The PDK used here is ASAP7 with modified .lib files: the timing, capacitance and power values were changed, while the .lef, .gds and wire RC files are unchanged. All results below are for the modified .lib, and differ from what the original PDK gives.

==> src/rtl/sc_fir_pkg.sv <==
// Shared types and defaults for the stochastic-computing FIR sequencer.
package sc_fir_pkg;

    localparam int unsigned DefN     = 12;
    localparam int unsigned DefOrder = 18;
    localparam int unsigned DefDpLat = 2;

    typedef enum logic [2:0] {
        StIdle,
        StLoad,
        StRun,
        StDrain,
        StDone
    } state_e;

    function automatic int unsigned stream_len(input int unsigned n);
        return 32'd1 << n;
    endfunction

endpackage

==> src/rtl/sc_ones_counter.sv <==
// Counts ones on the qualified output bitstream; result saturates a full-length count to 2^N-1.
module sc_ones_counter #(
    parameter int unsigned N = 12
) (
    input  logic         clk_i,
    input  logic         rst_i,
    input  logic         clr_i,
    input  logic         en_i,
    output logic [N-1:0] result_o
);

    logic [N:0] count_q, count_d;

    always_comb begin
        count_d = count_q;
        if (clr_i) begin
            count_d = '0;
        end else if (en_i) begin
            count_d = count_q + (N+1)'(1);
        end
    end

    always_ff @(posedge clk_i or posedge rst_i) begin
        if (rst_i) begin
            count_q <= '0;
        end else begin
            count_q <= count_d;
        end
    end

    // A run counts at most 2^N ones, so the top bit alone marks the saturating case.
    assign result_o = count_q[N] ? {N{1'b1}} : count_q[N-1:0];

endmodule

==> src/rtl/sc_fir_sequencer.sv <==
// Sequences one SC FIR evaluation per sample: tap shift, RNG reseed, 2^N-cycle stream, ones count.
module sc_fir_sequencer
    import sc_fir_pkg::*;
#(
    parameter int unsigned N      = DefN,
    parameter int unsigned ORDER  = DefOrder,
    parameter int unsigned DP_LAT = DefDpLat
) (
    input  logic             clock_d,
    input  logic             reset,
    input  logic             in_valid,
    input  logic [N-1:0]     in,
    output logic             in_ready,
    output logic [ORDER*N-1:0] taps,
    output logic             seed_load,
    output logic             stream_en,
    input  logic             sc_bit,
    output logic [N-1:0]     out,
    output logic             done,
    output logic             busy,
    output logic             overrun,
    input  logic             clr_overrun
);

    localparam int unsigned StreamLen = stream_len(N);
    localparam int unsigned DrainLast = (DP_LAT > 0) ? DP_LAT - 1 : 0;

    state_e              state_q, state_d;
    logic [N-1:0]        sample_q;
    logic [ORDER*N-1:0]  taps_q, taps_d;
    logic [N-1:0]        run_cnt_q, run_cnt_d;
    logic [N-1:0]        out_q;
    logic                done_q;
    logic                overrun_q;
    logic                ones_clr;
    logic                cnt_en;
    logic [N-1:0]        ones_result;

    always_comb begin
        state_d   = state_q;
        taps_d    = taps_q;
        run_cnt_d = run_cnt_q;
        in_ready  = (state_q == StIdle);
        busy      = (state_q != StIdle);
        seed_load = 1'b0;
        stream_en = 1'b0;
        ones_clr  = 1'b0;
        unique case (state_q)
            StIdle: begin
                if (in_valid) begin
                    state_d = StLoad;
                end
            end
            StLoad: begin
                seed_load = 1'b1;
                ones_clr  = 1'b1;
                run_cnt_d = '0;
                for (int k = 1; k < ORDER; k++) begin
                    taps_d[k*N +: N] = taps_q[(k-1)*N +: N];
                end
                taps_d[N-1:0] = sample_q;
                state_d = StRun;
            end
            StRun: begin
                stream_en = 1'b1;
                run_cnt_d = run_cnt_q + N'(1);
                if (run_cnt_q == N'(StreamLen - 1)) begin
                    run_cnt_d = '0;
                    state_d   = (DP_LAT == 0) ? StDone : StDrain;
                end
            end
            StDrain: begin
                // Run counter is reused to time the datapath drain window.
                run_cnt_d = run_cnt_q + N'(1);
                if (run_cnt_q == N'(DrainLast)) begin
                    state_d = StDone;
                end
            end
            StDone: begin
                state_d = StIdle;
            end
            default: begin
                state_d = StIdle;
            end
        endcase
    end

    always_ff @(posedge clock_d or posedge reset) begin
        if (reset) begin
            state_q   <= StIdle;
            sample_q  <= '0;
            taps_q    <= '0;
            run_cnt_q <= '0;
            out_q     <= '0;
            done_q    <= 1'b0;
            overrun_q <= 1'b0;
        end else begin
            state_q   <= state_d;
            taps_q    <= taps_d;
            run_cnt_q <= run_cnt_d;
            done_q    <= (state_q == StDone);
            if (state_q == StIdle && in_valid) begin
                sample_q <= in;
            end
            // The final qualified bit is counted on the edge entering StDone.
            if (state_q == StDone) begin
                out_q <= ones_result;
            end
            if (in_valid && !in_ready) begin
                overrun_q <= 1'b1;
            end else if (clr_overrun) begin
                overrun_q <= 1'b0;
            end
        end
    end

    generate
        if (DP_LAT == 0) begin : g_no_pipe
            assign cnt_en = stream_en;
        end else begin : g_pipe
            logic [DP_LAT-1:0] pipe_q;
            always_ff @(posedge clock_d or posedge reset) begin
                if (reset) begin
                    pipe_q <= '0;
                end else begin
                    pipe_q[0] <= stream_en;
                    for (int i = 1; i < DP_LAT; i++) begin
                        pipe_q[i] <= pipe_q[i-1];
                    end
                end
            end
            assign cnt_en = pipe_q[DP_LAT-1];
        end
    endgenerate

    sc_ones_counter #(
        .N(N)
    ) u_ones_counter (
        .clk_i    (clock_d),
        .rst_i    (reset),
        .clr_i    (ones_clr),
        .en_i     (cnt_en & sc_bit),
        .result_o (ones_result)
    );

    assign taps    = taps_q;
    assign out     = out_q;
    assign done    = done_q;
    assign overrun = overrun_q;

endmodule

==> config.mk <==
export PLATFORM = asap7
export DESIGN_NAME = sc_fir_sequencer
export DESIGN_NICKNAME = d
export VERILOG_FILES = /design/src/rtl/sc_fir_pkg.sv /design/src/rtl/sc_ones_counter.sv /design/src/rtl/sc_fir_sequencer.sv
export SDC_FILE = /design/constraint.sdc
export NUM_CORES = 1
export LEC_CHECK = 0
export ABC_AREA = 1
export BUFFER_PORTS_ARGS = -buffer_cell BUFx2_ASAP7_75t_R
export CORE_MARGIN = 1
export CORE_UTILIZATION = 45
export CORNER = TC
export DETAILED_ROUTE_END_ITERATION = 10
export GPL_TIMING_DRIVEN = 1
export PLACE_DENSITY = 0.65
export REMOVE_ABC_BUFFERS = 1
export SLEW_MARGIN = 20
export SYNTH_ARGS = -nofsm -noshare
export SYNTH_HDL_FRONTEND = slang
export SYNTH_SLANG_ARGS = --single-unit
export TC_NLDM_LIB_FILES = /design/modified/asap7sc7p5t_AO_RVT_TT_nldm_211120.lib /design/modified/asap7sc7p5t_INVBUF_RVT_TT_nldm_220122.lib /design/modified/asap7sc7p5t_OA_RVT_TT_nldm_211120.lib /design/modified/asap7sc7p5t_SIMPLE_RVT_TT_nldm_211120.lib /design/modified/asap7sc7p5t_SEQ_RVT_TT_nldm_220123.lib
==> constraint.sdc <==
# times in ps, capacitances in fF
create_clock -name clock_d -period 1413 [get_ports clock_d]
set_input_delay 141.3 -clock clock_d [delete_from_list [all_inputs] [get_ports clock_d]]
set_output_delay 141.3 -clock clock_d [all_outputs]
set_load 5 [all_outputs]
==> asap7_excerpts/config.mk <==
# Some lines of asap7/config.mk
# The design's config.mk overrides what is set with ?=.
export DONT_USE_CELLS          = *x1p*_ASAP7* *xp*_ASAP7*
export DONT_USE_CELLS          += SDF* ICG*
export PLACE_DENSITY ?= 0.60
export MIN_ROUTING_LAYER       ?= M2
export MIN_CLK_ROUTING_LAYER   ?= M4
export MAX_ROUTING_LAYER       ?= M7
==> asap7_excerpts/tech.lef <==
# Some lines of asap7/lef/asap7_tech_1x_201209.lef
LAYER M1
  TYPE ROUTING ;
  DIRECTION VERTICAL ;
  PITCH 0.036 ;
  WIDTH 0.018 ;
END M1
LAYER M2
  TYPE ROUTING ;
  DIRECTION HORIZONTAL ;
  WIDTH 0.018 ;
  PITCH 0.045 0.036 ;
END M2
LAYER M3
  TYPE ROUTING ;
  DIRECTION VERTICAL ;
  PITCH 0.036 ;
  WIDTH 0.018 ;
END M3
LAYER M4
  TYPE ROUTING ;
  DIRECTION HORIZONTAL ;
  PITCH 0.048 ;
  WIDTH 0.024 ;
END M4
LAYER M5
  TYPE ROUTING ;
  DIRECTION VERTICAL ;
  PITCH 0.048 ;
  WIDTH 0.024 ;
END M5
LAYER M6
  TYPE ROUTING ;
  DIRECTION HORIZONTAL ;
  PITCH 0.064 ;
  WIDTH 0.032 ;
END M6
LAYER M7
  TYPE ROUTING ;
  DIRECTION VERTICAL ;
  PITCH 0.064 ;
  WIDTH 0.032 ;
  TYPE ROUTING ;
  DIRECTION VERTICAL ;
END M7
# Some lines of asap7/lef/asap7sc7p5t_28_R_1x_220121a.lef
SITE asap7sc7p5t
  CLASS CORE ;
  SIZE 0.054 BY 0.270 ;
END asap7sc7p5t
==> asap7_excerpts/setRC.tcl <==
# Some lines of asap7/setRC.tcl
# kohm/um and fF/um, for estimates until the routed wires are extracted.
set_layer_rc -layer M2 -resistance 4.62311E-02 -capacitance 1.84542E-01
set_layer_rc -layer M3 -resistance 3.63251E-02 -capacitance 1.53955E-01
set_layer_rc -layer M4 -resistance 2.03083E-02 -capacitance 1.89434E-01
set_layer_rc -layer M5 -resistance 1.93005E-02 -capacitance 1.71593E-01
set_layer_rc -layer M6 -resistance 1.18619E-02 -capacitance 1.76146E-01
set_layer_rc -layer M7 -resistance 1.25311E-02 -capacitance 1.47030E-01
set_wire_rc -signal -resistance 3.23151E-02 -capacitance 1.73323E-01
set_wire_rc -clock -resistance 5.13971E-02 -capacitance 1.44549E-01
==> asap7_excerpts/modified/cells.lib <==
/* Modified .lib (not the original ASAP7 values) */
/* Excerpt of the modified library that the flow read. It holds, for a selection of cell families,
   the type with the most instances after synthesis of the first run. It also covers part of the
   worst setup path after synthesis of the first run. Some of that path's arcs have their delay
   table, with only the index points near the path's slews and loads. Further tables are examples,
   with their first few index points only. Units and nominal conditions, the same in each file, are
   given once. Other cells, attributes and tables are omitted. */
/* /design/modified/asap7sc7p5t_AO_RVT_TT_nldm_211120.lib (modified) */
library (asap7sc7p5t_AO_RVT_TT_nldm_211120) {
  delay_model : table_lookup;
  capacitive_load_unit (1,ff);
  leakage_power_unit : "1pW";
  time_unit : "1ps";
  voltage_unit : "1V";
  input_threshold_pct_fall : 50;
  input_threshold_pct_rise : 50;
  nom_voltage : 0.7;
  output_threshold_pct_fall : 50;
  output_threshold_pct_rise : 50;
  slew_lower_threshold_pct_fall : 10;
  slew_lower_threshold_pct_rise : 10;
  slew_upper_threshold_pct_fall : 90;
  slew_upper_threshold_pct_rise : 90;
  lu_table_template (delay_template_7x7_x1) {
    variable_1 : input_net_transition;
    variable_2 : total_output_net_capacitance;
  }
  power_lut_template (power_template_7x7_x1) {
    variable_1 : input_transition_time;
    variable_2 : total_output_net_capacitance;
  }
  cell (AO21x1_ASAP7_75t_R) {
    area : 0.08748;
    leakage_power () {
      value : 71.5865;
    }
    pin (Y) {
      direction : output;
      function : "(A1 * A2) + (B)";
      timing () {
        related_pin : "A1";
        timing_sense : positive_unate;
        timing_type : combinational;
        cell_rise (delay_template_7x7_x1) {
          index_1 ("5, 10");
          index_2 ("0.72, 1.44");
          values ( \
            "20.5308, 24.5604", \
            "21.895, 25.9227" \
          );
        }
      }
      internal_power () {
        related_pin : "B";
        when : "(!A1 * !A2)";
        rise_power (power_template_7x7_x1) {
          index_1 ("5, 10, 20");
          index_2 ("0.72, 1.44, 2.88");
          values ( \
            "0.109158, 0.113536, 0.117121", \
            "0.104665, 0.108796, 0.112512", \
            "0.100263, 0.103744, 0.108434" \
          );
        }
      }
    }
    pin (A1) {
      direction : input;
      capacitance : 0.628308;
    }
    pin (A2) {
      direction : input;
      capacitance : 0.644123;
    }
    pin (B) {
      direction : input;
      capacitance : 0.644933;
    }
  }
}
/* /design/modified/asap7sc7p5t_INVBUF_RVT_TT_nldm_220122.lib (modified) */
library (asap7sc7p5t_INVBUF_RVT_TT_nldm_211120) {
  lu_table_template (delay_template_7x7_x1) {
    variable_1 : input_net_transition;
    variable_2 : total_output_net_capacitance;
  }
  cell (BUFx2_ASAP7_75t_R) {
    area : 0.0729;
    pin (Y) {
      direction : output;
      function : "A";
      timing () {
        related_pin : "A";
        timing_sense : positive_unate;
        timing_type : combinational;
        cell_fall (delay_template_7x7_x1) {
          index_1 ("10, 20, 40, 80");
          index_2 ("5.76, 11.52, 23.04");
          values ( \
            "37.8892, 50.7618, 75.8583", \
            "42.5806, 55.5889, 80.673", \
            "51.4786, 64.4031, 89.3756", \
            "63.9741, 77.0381, 102.227" \
          );
        }
      }
    }
    pin (A) {
      direction : input;
      capacitance : 0.683877;
    }
  }
  cell (BUFx3_ASAP7_75t_R) {
    area : 0.08748;
    leakage_power () {
      value : 110.503;
    }
    pin (Y) {
      direction : output;
      function : "A";
      timing () {
        related_pin : "A";
        timing_sense : positive_unate;
        timing_type : combinational;
        cell_fall (delay_template_7x7_x1) {
          index_1 ("40, 80");
          index_2 ("2.88, 5.76, 11.52");
          values ( \
            "40.6416, 45.7758, 54.6833", \
            "52.2791, 57.7128, 66.9251" \
          );
        }
      }
    }
    pin (A) {
      direction : input;
      capacitance : 0.805875;
    }
  }
  cell (INVx1_ASAP7_75t_R) {
    area : 0.04374;
    leakage_power () {
      value : 50.6472;
    }
    pin (Y) {
      direction : output;
      function : "!A";
      timing () {
        related_pin : "A";
        timing_sense : negative_unate;
        timing_type : combinational;
        cell_rise (delay_template_7x7_x1) {
          index_1 ("5, 10, 20");
          index_2 ("0.72, 1.44, 2.88");
          values ( \
            "9.67001, 13.7777, 21.8057", \
            "12.1791, 16.2623, 24.2381", \
            "16.2305, 21.376, 29.6304" \
          );
        }
      }
    }
    pin (A) {
      direction : input;
      capacitance : 0.830704;
    }
  }
}
/* /design/modified/asap7sc7p5t_OA_RVT_TT_nldm_211120.lib (modified) */
library (asap7sc7p5t_OA_RVT_TT_nldm_211120) {
  lu_table_template (delay_template_7x7_x1) {
    variable_1 : input_net_transition;
    variable_2 : total_output_net_capacitance;
  }
  cell (OA21x2_ASAP7_75t_R) {
    area : 0.10206;
    leakage_power () {
      value : 138.701;
    }
    pin (Y) {
      direction : output;
      function : "(A1 * B) + (A2 * B)";
      timing () {
        related_pin : "A1";
        timing_sense : positive_unate;
        timing_type : combinational;
        cell_rise (delay_template_7x7_x1) {
          index_1 ("5, 10");
          index_2 ("1.44, 2.88");
          values ( \
            "29.2385, 34.3507", \
            "31.3467, 36.4554" \
          );
        }
      }
    }
    pin (A1) {
      direction : input;
      capacitance : 0.499216;
    }
    pin (A2) {
      direction : input;
      capacitance : 0.526402;
    }
    pin (B) {
      direction : input;
      capacitance : 0.515389;
    }
  }
}
/* /design/modified/asap7sc7p5t_SIMPLE_RVT_TT_nldm_211120.lib (modified) */
library (asap7sc7p5t_SIMPLE_RVT_TT_nldm_211120) {
  lu_table_template (delay_template_7x7_x1) {
    variable_1 : input_net_transition;
    variable_2 : total_output_net_capacitance;
  }
  power_lut_template (power_template_7x7_x1) {
    variable_1 : input_transition_time;
    variable_2 : total_output_net_capacitance;
  }
  cell (AND2x2_ASAP7_75t_R) {
    area : 0.08748;
    leakage_power () {
      value : 119.829;
    }
    pin (Y) {
      direction : output;
      function : "(A * B)";
      timing () {
        related_pin : "A";
        timing_sense : positive_unate;
        timing_type : combinational;
        cell_rise (delay_template_7x7_x1) {
          index_1 ("5, 10");
          index_2 ("1.44, 2.88");
          values ( \
            "32.9643, 39.0429", \
            "35.0191, 41.0794" \
          );
        }
      }
    }
    pin (A) {
      direction : input;
      capacitance : 0.439827;
    }
    pin (B) {
      direction : input;
      capacitance : 0.478953;
    }
  }
  cell (NAND2x1_ASAP7_75t_R) {
    area : 0.08748;
    leakage_power () {
      value : 77.5502;
    }
    pin (Y) {
      direction : output;
      function : "(!A) + (!B)";
    }
    pin (A) {
      direction : input;
      capacitance : 1.0991;
    }
    pin (B) {
      direction : input;
      capacitance : 1.09927;
    }
  }
  cell (NAND2x2_ASAP7_75t_R) {
    area : 0.1458;
    pin (Y) {
      direction : output;
      function : "(!A) + (!B)";
      timing () {
        related_pin : "A";
        timing_sense : negative_unate;
        timing_type : combinational;
        cell_rise (delay_template_7x7_x1) {
          index_1 ("40, 80");
          index_2 ("1.44, 2.88, 5.76");
          values ( \
            "28.607, 34.1326, 43.3162", \
            "39.0191, 46.8198, 59.1925" \
          );
        }
      }
    }
    pin (A) {
      direction : input;
      capacitance : 2.13348;
    }
    pin (B) {
      direction : input;
      capacitance : 2.26387;
    }
  }
  cell (NOR2x1_ASAP7_75t_R) {
    area : 0.08748;
    leakage_power () {
      value : 53.3408;
    }
    pin (Y) {
      direction : output;
      function : "(!A * !B)";
      internal_power () {
        related_pin : "B";
        rise_power (power_template_7x7_x1) {
          index_1 ("5, 10");
          index_2 ("0.72, 1.44, 2.88");
          values ( \
            "0.296505, 0.302316, 0.306492", \
            "0.287105, 0.296046, 0.298527" \
          );
        }
      }
    }
    pin (A) {
      direction : input;
      capacitance : 1.22166;
    }
    pin (B) {
      direction : input;
      capacitance : 1.24096;
    }
  }
  cell (NOR2x2_ASAP7_75t_R) {
    area : 0.1458;
    pin (Y) {
      direction : output;
      function : "(!A * !B)";
      timing () {
        related_pin : "B";
        timing_sense : negative_unate;
        timing_type : combinational;
        cell_fall (delay_template_7x7_x1) {
          index_1 ("40, 80");
          index_2 ("1.44, 2.88, 5.76");
          values ( \
            "20.6603, 26.4536, 35.2994", \
            "27.2773, 35.0334, 47.2803" \
          );
        }
      }
    }
    pin (A) {
      direction : input;
      capacitance : 2.35556;
    }
    pin (B) {
      direction : input;
      capacitance : 2.50201;
    }
  }
  cell (OR3x1_ASAP7_75t_R) {
    area : 0.08748;
    leakage_power () {
      value : 44.4539;
    }
    pin (Y) {
      direction : output;
      function : "(A) + (B) + (C)";
      timing () {
        related_pin : "A";
        timing_sense : positive_unate;
        timing_type : combinational;
        cell_rise (delay_template_7x7_x1) {
          index_1 ("5, 10, 20");
          index_2 ("0.72, 1.44");
          values ( \
            "15.1674, 18.6561", \
            "17.0777, 20.5598", \
            "20.3552, 23.8457" \
          );
        }
      }
    }
    pin (A) {
      direction : input;
      capacitance : 0.697981;
    }
    pin (B) {
      direction : input;
      capacitance : 0.652613;
    }
    pin (C) {
      direction : input;
      capacitance : 0.652951;
    }
  }
  cell (TIEHIx1_ASAP7_75t_R) {
    area : 0.04374;
    leakage_power () {
      value : 0.403343;
    }
    pin (H) {
      direction : output;
      function : "1";
    }
  }
}
/* /design/modified/asap7sc7p5t_SEQ_RVT_TT_nldm_220123.lib (modified) */
library (asap7sc7p5t_SEQ_RVT_TT_nldm_220123) {
  lu_table_template (delay_template_7x7) {
    variable_1 : input_net_transition;
    variable_2 : total_output_net_capacitance;
  }
  power_lut_template (passive_power_template_7x1) {
    variable_1 : input_transition_time;
  }
  cell (DFFASRHQNx1_ASAP7_75t_R) {
    area : 0.37908;
    leakage_power () {
      value : 227.958;
    }
    pin (QN) {
      direction : output;
      function : "IQN";
      timing () {
        related_pin : "CLK";
        timing_sense : non_unate;
        timing_type : rising_edge;
        cell_fall (delay_template_7x7) {
          index_1 ("5, 10");
          index_2 ("5.76, 11.52, 23.04");
          values ( \
            "87.9034, 111.463, 153.73", \
            "89.7882, 113.353, 155.616" \
          );
        }
      }
    }
    pin (CLK) {
      direction : input;
      capacitance : 0.444383;
      internal_power () {
        when : "(!D * !RESETN * !SETN * !QN)";
        rise_power (passive_power_template_7x1) {
          index_1 ("5, 10");
          values ( \
            "0.296386, 0.29316" \
          );
        }
      }
    }
    pin (D) {
      direction : input;
      capacitance : 0.539212;
    }
    pin (RESETN) {
      direction : input;
      capacitance : 0.710198;
    }
    pin (SETN) {
      direction : input;
      capacitance : 1.03627;
    }
    ff (IQN,IQNN) {
      clear : "!SETN";
      clocked_on : "CLK";
      next_state : "!D";
      preset : "!RESETN";
    }
  }
}
Results with the modified .lib:
# Word-level counts from Yosys, hierarchy flattened
# Index checks and enable logic that the tools add are counted.
[word_totals]
ff_bits = 272
input_bits = 17
output_inout_bits = 234
word_cells = 43
[op_classes]
n_addsub = 2
n_eq_ne = 9
muxes = 13
bitwise = 1
reduce_logical = 9
[ops]
columns = ["operator", "n"]
rows = [
  ["one-hot mux 12 bit (3 select lines)", 1],
  ["2-to-1 mux 13 bit", 2],
  ["2-to-1 mux 12 bit", 2],
  ["adder 13 x 1 -> 13 bit, second input constant", 1],
  ["adder 12 x 1 -> 12 bit, second input constant", 1],
  ["equality test 12 x 1 -> 1 bit, second input constant", 1],
  ["equality test 12 bit, second input constant", 1],
  ["one-hot mux 3 bit (4 select lines)", 1],
  ["2-to-1 mux 3 bit", 3],
  ["equality test 3 x 2 -> 1 bit, second input constant", 2],
  ["inequality test 2 bit, second input constant", 3],
  ["nonzero test 3 bit", 2],
  ["2-to-1 mux 1 bit", 4],
  ["nonzero test 2 bit", 2],
  ["equality test 3 x 1 -> 1 bit, second input constant", 1],
  ["equality test 3 bit, second input constant", 1],
  ["logical NOT 3 bit", 1],
  ["AND reduction 3 bit", 1],
  ["logical AND 1 bit", 2],
  ["AND 1 bit", 1],
  ["logical NOT 1 bit", 1],
]

# Longest topological paths before layout
# Gate-level depths: netlist of the first run.
[logic_depth]
depth_word = 4
ltp_mapped = 7

# Hierarchy
# A second synthesis of the first run with hierarchy kept.
[hier_totals]
cells_unflattened = 1226
area_unflattened_um2 = 177.701
[by_module_without_submodules]
columns = ["mod", "instances", "cells_per_inst", "area_each_um2"]
rows = [
  ["sc_fir_sequencer", 1, 1126, 164.783],
  ["sc_ones_counter", 1, 100, 12.918],
]

# Worst setup path after synthesis of the first run
# No wires, ideal clock.
[synth_path]
path_type = "register to output"
from = "register state_q[2]"
to = "output port seed_load"
arrival_ps = 283.1
required_ps = 1271.7
setup_slack_ps = 988.6
path_stages_with_launch = 5
path_buffers = 2
path_cell_list = "DFFASRHQNx1 > NAND2x2 > NOR2x2 > BUFx3 > BUFx2"
[synth_between]
elab_chain_cells = 2
[synth_lines]
columns = ["item", "line_no", "source"]
rows = [
  ["start: declaration", "sc_fir_sequencer.sv:28", "state_e state_q, state_d;"],
  ["start signal: assignment", "sc_fir_sequencer.sv:90", "state_q <= StIdle;"],
  ["start signal: assignment", "sc_fir_sequencer.sv:98", "state_q <= state_d;"],
  ["equality test 3 x 1 -> 1 bit", "sc_fir_sequencer.sv:48", "unique case (state_q)"],
  ["2-to-1 mux 1 bit", "sc_fir_sequencer.sv:48", ""],
  ["end: declaration", "sc_fir_sequencer.sv:15", "output logic seed_load,"],
]
# No other way between the ends.

# Worst setup path after layout of the first run
[layout_path]
from = "register state_q[2]"
to = "register taps_q[78] (netlist: taps[78])"
[layout_between]
elab_chain_cells = 1
[layout_lines]
columns = ["item", "line_no", "source"]
rows = [
  ["equality test 3 x 1 -> 1 bit", "sc_fir_sequencer.sv:48", ""],
  ["end signal: assignment", "sc_fir_sequencer.sv:99", "taps_q <= taps_d;"],
  ["end: declaration", "sc_fir_sequencer.sv:30", "logic [ORDER*N-1:0] taps_q, taps_d;"],
]
# No other way between the ends.
# A chain may end at the register's enable or synchronous reset.

# Use of the excerpt's cells after synthesis of the first run
[synth_cell_usage]
columns = ["cell_type", "n", "total_area_um2"]
rows = [
  ["DFFASRHQNx1", 272, 103.110],
  ["INVx1", 266, 11.635],
  ["NOR2x1", 240, 20.995],
  ["AO21x1", 223, 19.508],
  ["NAND2x1", 31, 2.712],
  ["OA21x2", 25, 2.552],
  ["BUFx3", 24, 2.100],
  ["OR3x1", 22, 1.925],
  ["BUFx2", 15, 1.094],
  ["AND2x2", 5, 0.437],
  ["NAND2x2", 3, 0.437],
  ["NOR2x2", 2, 0.292],
  ["TIEHIx1", 1, 0.044],
  ["types not in the excerpt (15)", 74, 10.060],
  ["all cells", 1203, 176.899],
]

# Worst setup path after synthesis of the first run, arc by arc
# No wires, ideal clock.
[synth_launch]
path_type = "register to output"
launch_clock_arrival_ps = 0.0
[synth_arcs]
columns = ["cell_type", "pins", "edges", "in_slew_ps", "fanout", "load_cap_fF", "cell_delay_ps"]
rows = [
  ["DFFASRHQNx1", "CLK -> QN", "rise -> fall", 0.0, 5, 6.64, 89.6],
  ["NAND2x2", "A -> Y", "fall -> rise", 67.5, 2, 5.00, 51.2],
  ["NOR2x2", "B -> Y", "rise -> fall", 56.5, 3, 3.94, 33.8],
  ["BUFx3", "A -> Y", "fall -> fall", 43.0, 10, 7.88, 50.0],
  ["BUFx2", "A -> Y", "fall -> fall", 30.4, 10, 10.79, 58.5],
]
[synth_path_end]
arrival_ps = 283.1
required_ps = 1271.7
setup_slack_ps = 988.6

Results with the modified .lib:
==> qor.csv, run 1 <==
stage,metric,value,unit
logic_synthesis,yosys warns,1,
critical_path,Register-to-Register Path Depth,8,
critical_path,CP Data Arrival Time,782,ps
sta,min cycle time layout,659,ps
sta,relative slew slack,21.8,%
routing,DRC violations left,0,
critical_path,FF-to-FF setup slack,754,ps
logic_synthesis,Yosys top cell by area,DFFASRHQNx1,
critical_path,crit path launch type,flip-flop,
floorplanning,Starting Density,45.4,%
worst_hold_path,worst hold path class,primary input to flip-flop,
logic_synthesis,Syn Inst Count,1203,
critical_path,"delay-heaviest family, CP",buffers and inverters,
outcome,status,"finished, final reports clean",
layout,Filler cells,2105,
clocking,total CTS buffers,27,
sta,Final Max Tran Viols,0,
critical_path,Worst path slowest cell,BUFx3,
clocking,"CTS clk-pin slew, worst paths",25,ps
logic_synthesis,Seq cells post-synth,272,
grt,vias in the first global route,10300,
sta,final hold viol count,0,
place,# placed instances,1825,
logic_synthesis,Mapped Area,177,sq um
floorplanning,io pins,251,
logic_synthesis,most common cell in the netlist,DFFASRHQNx1,
grt,largest net degree at the start of global routing,101,
sta,crit share post-route,46.7,%
layout,share of layout cells above drive strength 1,20.7,%
critical_path,RR Endpoint,taps[78]$_DFFE_PP0P_,
clocking,CTS Root Cell,BUFx4,
critical_path,crit-path cells,NAND2x2 -> NOR2x2 -> BUFx6f -> BUFx24 -> BUFx16f -> BUFx3 -> NOR2x1 -> AO21x2,
clocking,clock latency on the worst-skew pair,151,ps
routing,M4 wire length,361,microns
routing,routed len/inst,1.77,microns
routing,Final ANT Viol Nets,0,
logic_synthesis,Post-synth ARST share,100,%
critical_path,worst stage delay on the critical path,109,ps
power,peak supply drop,2.40,mV
routing,M2 WL,1.31,mm
layout,area delta synth->final,21.5,%
floorplanning,core box area,390,sq um
routing,DR vias/cell,6.07,
routing,DR pass1 iterations,3,
logic_synthesis,Synth top area share,58.3,%
power,Pwr Density,5360,nW/um^2
sta,FMAX,1520,MHz
critical_path,r2r startpoint,state_q[2]$_DFFE_PP0P_,
critical_path,CP Capture Type,flip-flop,
power,Pleak,101,nW
logic_synthesis,"Avg Cell Area, Syn",0.147,sq um
routing,DRT iter0 DRCs,335,
critical_path,Buf/Inv on CP,4,
clocking,Clock Tree Buf Depth,3,
place,gpl congestion,0.536,
place,port buffer count,250,
floorplanning,DIE AREA,476,sq um
clocking,CTS HTree Levels,1,
routing,DR vias,11400,
grt,first-pass GRT wire length,5.35,mm
floorplanning,site row count,73,
worst_hold_path,Hold Crit Depth,2,
grt,gr ovfl total,0,
worst_hold_path,"Endpoint, Worst Hold",sample_q[3]$_DFFE_PP0P_,
routing,final WL,3.33,mm
routing,M3 wire len,1.53,mm
sta,worst clock skew,12.0,ps
place,DP Wirelength,2.29,mm
grt,Total Routing Usage GR,8.33,%
sta,Slew @ Worst Pin,250,ps
clocking,CTS tree,built,
logic_synthesis,Synth cell types,28,
floorplanning,Die Ht,21.8,microns
critical_path,CP max FO,53,
layout,Final #Nets,1734,
critical_path,classification of the worst setup path,flip-flop to flip-flop,
sta,unrepaired setup endpoints after global routing,no,
layout,Final Core Density,55.2,%
layout,antenna cells,0,
floorplanning,Die Width,21.8,microns
logic_synthesis,ys flop type,DFFASRHQNx1,
layout,post-route insts no fill,1882,
logic_synthesis,"Seq/Total Area, Yosys",58.3,%
logic_synthesis,leading post-synthesis cells by instance count,"272 x DFFASRHQNx1, 266 x INVx1, 240 x NOR2x1",
critical_path,WP data required,1536,ps
job,Max-Cap Viols,0,
logic_synthesis,synth top area cells,"DFFASRHQNx1 58%, NOR2x1 12%, AO21x1 11%",
worst_hold_path,hold_sp,in[3],
clocking,CTS sink cnt,272,
sta,# setup viols final,0,
-- worst max-delay path by stage --
stage / slack (ps) / startpoint / depth (start not counted) / end
after global placement: 835 / state_q[2]$_DFFE_PP0P_ / 6 / taps[205]$_DFFE_PP0P_
after floorplan: -940 / state_q[2]$_DFFE_PP0P_ / 7 / u_ones_counter.count_q[9]$_DFFE_PP0P_
final: 754 / state_q[2]$_DFFE_PP0P_ / 8 / taps[78]$_DFFE_PP0P_
after global routing: 737 / state_q[2]$_DFFE_PP0P_ / 8 / taps[35]$_DFFE_PP0P_
after detailed placement: 825 / state_q[2]$_DFFE_PP0P_ / 6 / taps[125]$_DFFE_PP0P_
after CTS: 809 / state_q[2]$_DFFE_PP0P_ / 3 / seed_load
-- stage by stage --
stage	power [mW]	cell area (sq um)	setup slack [ps]	TNS [ps]	hold WS, ps
after floorplan	0.891	182	-940	-34929	56.0
after global placement	0.968	206	835	0	56.9
after detailed placement	0.972	206	825	0	56.7
after CTS	1.14	212	809	0	6.48
after global routing	1.19	215	737	0	8.28
final	1.15	215	754	0	21.7
-- worst register-to-register path: cells and delay by family (launching register included) --
| kind | cells | stage delay (ps) |
|---|---|---|
| AOI/OAI and AO/OA | 1 | 32 |
| and+or+nand+nor | 3 | 185 |
| buffers and inverters | 4 | 314 |
| DFF | 1 | 100 |
-- power by group --
group	total, mW	switching (mW)	internal, mW
logic	0.589	0.359	0.230
registers	0.392	0.0671	0.325
clock network	0.172	0.0788	0.0928
total	1.15	0.505	0.647
-- cells by family (layout without fill, tap and decap cells) --
logic type      after synthesis  in the layout  synth area share, %
compound gates              292            292                 15.3
buf+inv                     322            584                 10.4
flops                       272            272                 58.3
other cells                   1            272               0.0247
simple gates                316            316                 16.0
-- placed cells by master, fill, tap and decap left out --
master / count
OA21x2: 25
INVx1: 272
AOI211x1: 1
OR4x1: 1
BUFx2: 258
DFFASRHQNx1: 272
NAND2x1: 31
BUFx24: 4
BUFx12f: 2
NAND3x1: 4
AOI21x1: 13
OR3x1: 22
NAND2x2: 3
INVx4: 1
NOR3x1: 1
BUFx16f: 2
BUFx3: 3
NOR2x2: 2
BUFx4: 3
OR2x2: 2
BUFx8: 24
AND3x1: 5
AO21x2: 10
AO32x1: 1
AO21x1: 223
INVx2: 1
INVx3: 3
BUFx6f: 6
NOR2x1: 240
TIEHIx1: 272
AND2x2: 5
AO22x1: 1
BUFx4f: 5
OAI21x1: 18
-- state kept, by name, summed over array words and instances, names as in the netlist --
register	count
done	1
g_pipe.pipe_q	2
out	12
overrun	1
run_cnt_q	12
sample_q	12
state_q	3
taps	216
u_ones_counter.count_q	13
-- metal layers --
layer | GRT usage [%] | part of all wire (%)
M2 | 20.6 | 39
M3 | 16.0 | 46
M4 | 2.65 | 11
M5 | 1.96 | 3.6
M6 | 0 | 0
M7 | 0 | 0
-- cell type report --
| cell class | instances | area, sq um | share of cell area, % |
|---|---|---|---|
| Clock buffer | 39 | 5.60 | 2.61 |
| Timing Repair Buffer | 268 | 22.4 | 10.4 |
| Sequential cell | 272 | 103 | 48.0 |
| Multi-Input combinational cell | 608 | 55.4 | 25.8 |
| Inverter | 268 | 11.8 | 5.50 |
| Clock inverter | 9 | 0.437 | 0.204 |
| Tie cell | 272 | 11.9 | 5.54 |
| Tap cell | 146 | 4.26 | 1.98 |
-- what timing repair did --
item                                   CTS  global route
hold buffers                             0             1
gates resized for setup                  0             0
endpoints found under the hold margin    0             2
setup buffers                            0             0
Power figures use the tool's default switching activity.
==> run 2, diff against run 1 <==
- PLACE_DENSITY: 0.65 -> 0.67
- clock period: 1413 -> 600 ps (I/O delays scaled with it)
Results with the modified .lib:
==> qor.csv, run 2 (same netlist as run 1, synthesis figures left out) <==
stage,metric,value,unit
sta,# setup viols final,0,
floorplanning,Die Ht,21.8,microns
power,peak supply drop,3.64,mV
place,port buffer count,250,
routing,M3 wire len,1.53,mm
floorplanning,site row count,73,
routing,DRC violations left,0,
routing,M2 WL,1.34,mm
place,DP Wirelength,2.35,mm
layout,Largest register FFs,216,
critical_path,crit path launch type,flip-flop,
routing,routed len/inst,1.72,microns
floorplanning,DIE AREA,476,sq um
floorplanning,Die Width,21.8,microns
grt,largest net degree at the start of global routing,77,
layout,Final #Nets,1787,
grt,Total Routing Usage GR,8.32,%
layout,area delta synth->final,22.8,%
clocking,CTS tree,built,
critical_path,CP max FO,30,
routing,DR pass1 iterations,4,
critical_path,CP Capture Type,output pin,
critical_path,CP Data Arrival Time,491,ps
worst_hold_path,worst hold path class,primary input to flip-flop,
place,# placed instances,1833,
sta,Fin Hold WS,15.5,ps
power,clock group share of total power,14.7,%
sta,Final Max Tran Viols,0,
floorplanning,core box area,390,sq um
routing,final WL,3.34,mm
clocking,CTS HTree Levels,1,
critical_path,WP data required,540,ps
place,Place WS,141,ps
power,sw frac,43.9,%
layout,antenna cells,0,
sta,min cycle time layout,551,ps
job,Max-Cap Viols,0,
clocking,CTS sink cnt,272,
grt,first-pass GRT wire length,5.36,mm
layout,Filler cells,2081,
routing,DR vias/cell,6.03,
clocking,clock latency on the worst-skew pair,149,ps
sta,worst clock skew,13.3,ps
sta,unrepaired setup endpoints after global routing,no,
place,Post-DP Area,207,sq um
routing,DRT iter0 DRCs,347,
layout,"most common cell after layout, fill and taps aside",BUFx2,
layout,fin area,217,sq um
grt,vias in the first global route,10600,
power,sequential power share,33.9,%
power,Gate power share,51.5,%
sta,Setup WS post-layout,49.4,ps
layout,most frequent cells in the layout,"301 x BUFx2, 272 x DFFASRHQNx1, 272 x TIEHIx1, 270 x INVx1, 240 x NOR2x1",
routing,Final ANT Viol Nets,0,
clocking,CTS Root Cell,BUFx4,
sta,relative slew slack,33.4,%
power,Pint,1.53,mW
place,gpl congestion,0.543,
sta,Slew @ Worst Pin,213,ps
power,Pleak,102,nW
outcome,status,"finished, final reports clean",
routing,DR vias,11700,
power,Pwr Total,2.72,mW
critical_path,classification of the worst setup path,flip-flop to output pin,
sta,crit share post-route,91.8,%
power,Pwr Density,12500,nW/um^2
layout,share of layout cells above drive strength 1,23.1,%
power,Psw,1.19,mW
sta,final hold viol count,0,
floorplanning,io pins,251,
grt,gr ovfl total,0,
clocking,total CTS buffers,27,
layout,post-route insts no fill,1934,
clocking,"CTS clk-pin slew, worst paths",23,ps
floorplanning,Starting Density,45.4,%
sta,FMAX,1820,MHz
clocking,Clock Tree Buf Depth,3,
routing,M4 wire length,343,microns
[run 2: final timing paths]
| path | slack [ps] | startpoint | cells after the start | end |
|---|---|---|---|---|
| worst max register to register | 134 | state_q[2]$_DFFE_PP0P_ | 7 | taps[114]$_DFFE_PP0P_ |
| max in group asynchronous | 482 | reset | 5 | taps[126]$_DFFE_PP0P_ |
| min in group asynchronous | 22 | reset | 5 | run_cnt_q[4]$_DFFE_PP0P_ |
| worst max-delay path | 49 | state_q[2]$_DFFE_PP0P_ | 4 | seed_load |
| worst min-delay path | 15 | in[8] | 5 | sample_q[8]$_DFFE_PP0P_ |
| worst min register to register | 57 | g_pipe.pipe_q[0]$_DFF_PP0_ | 1 | g_pipe.pipe_q[1]$_DFF_PP0_ |
[run 2: area by class of cell]
cell class / count / area [sq um] / share of cell area (%)
Multi-Input combinational cell: 608 / 55.4 / 25.5
Tie cell: 272 / 11.9 / 5.48
Tap cell: 146 / 4.26 / 1.96
Timing Repair Buffer: 321 / 24.7 / 11.4
Clock buffer: 36 / 5.38 / 2.48
Sequential cell: 272 / 103 / 47.5
Clock inverter: 11 / 0.598 / 0.275
Inverter: 268 / 11.8 / 5.44
[run 2: layer usage]
layer / part of all wire [%] / global-route usage (%) / vias to the layer above
M1: - / - / 4494
M2: 40 / 20.8 / 6398
M3: 46 / 15.8 / 592
M4: 10 / 2.58 / 169
M5: 3.7 / 2.01 / 0
M6: 0 / 0 / 0
M7: 0 / 0 / -
[run 2: per-stage QoR]
step           utilization, %  TNS, ps
4_1_cts                  55.6        0
2_1_floorplan               -  -355996
3_5_place_dp             53.2        0
6_report                 55.8        0
3_3_place_gp             53.2        0
5_1_grt                  55.8        0
[run 2: critical path, stage by stage (launching register included)]
cell         delay (ps)
DFFASRHQNx1          99
NAND2x2              54
NOR2x2               47
BUFx6f               58
BUFx2                63
[run 2: what timing repair did]
item,CTS,global route
pin swaps,0,0
hold buffers,46,1
gates resized for setup,4,0
endpoints found under the hold margin,55,1
setup endpoints to repair,1,1
setup buffers,0,7
cloned,0,0
[run 2: power groups by stage]
| stage | registers, mW | clock network (mW) | logic (mW) |
|---|---|---|---|
| final | 0.922 | 0.399 | 1.40 |
| after detailed placement | 0.938 | 0 | 1.37 |
| after global routing | 0.933 | 0.425 | 1.46 |
| after global placement | 0.936 | 0 | 1.36 |
| after floorplan | 0.913 | 0 | 0.958 |
| after CTS | 0.923 | 0.408 | 1.40 |
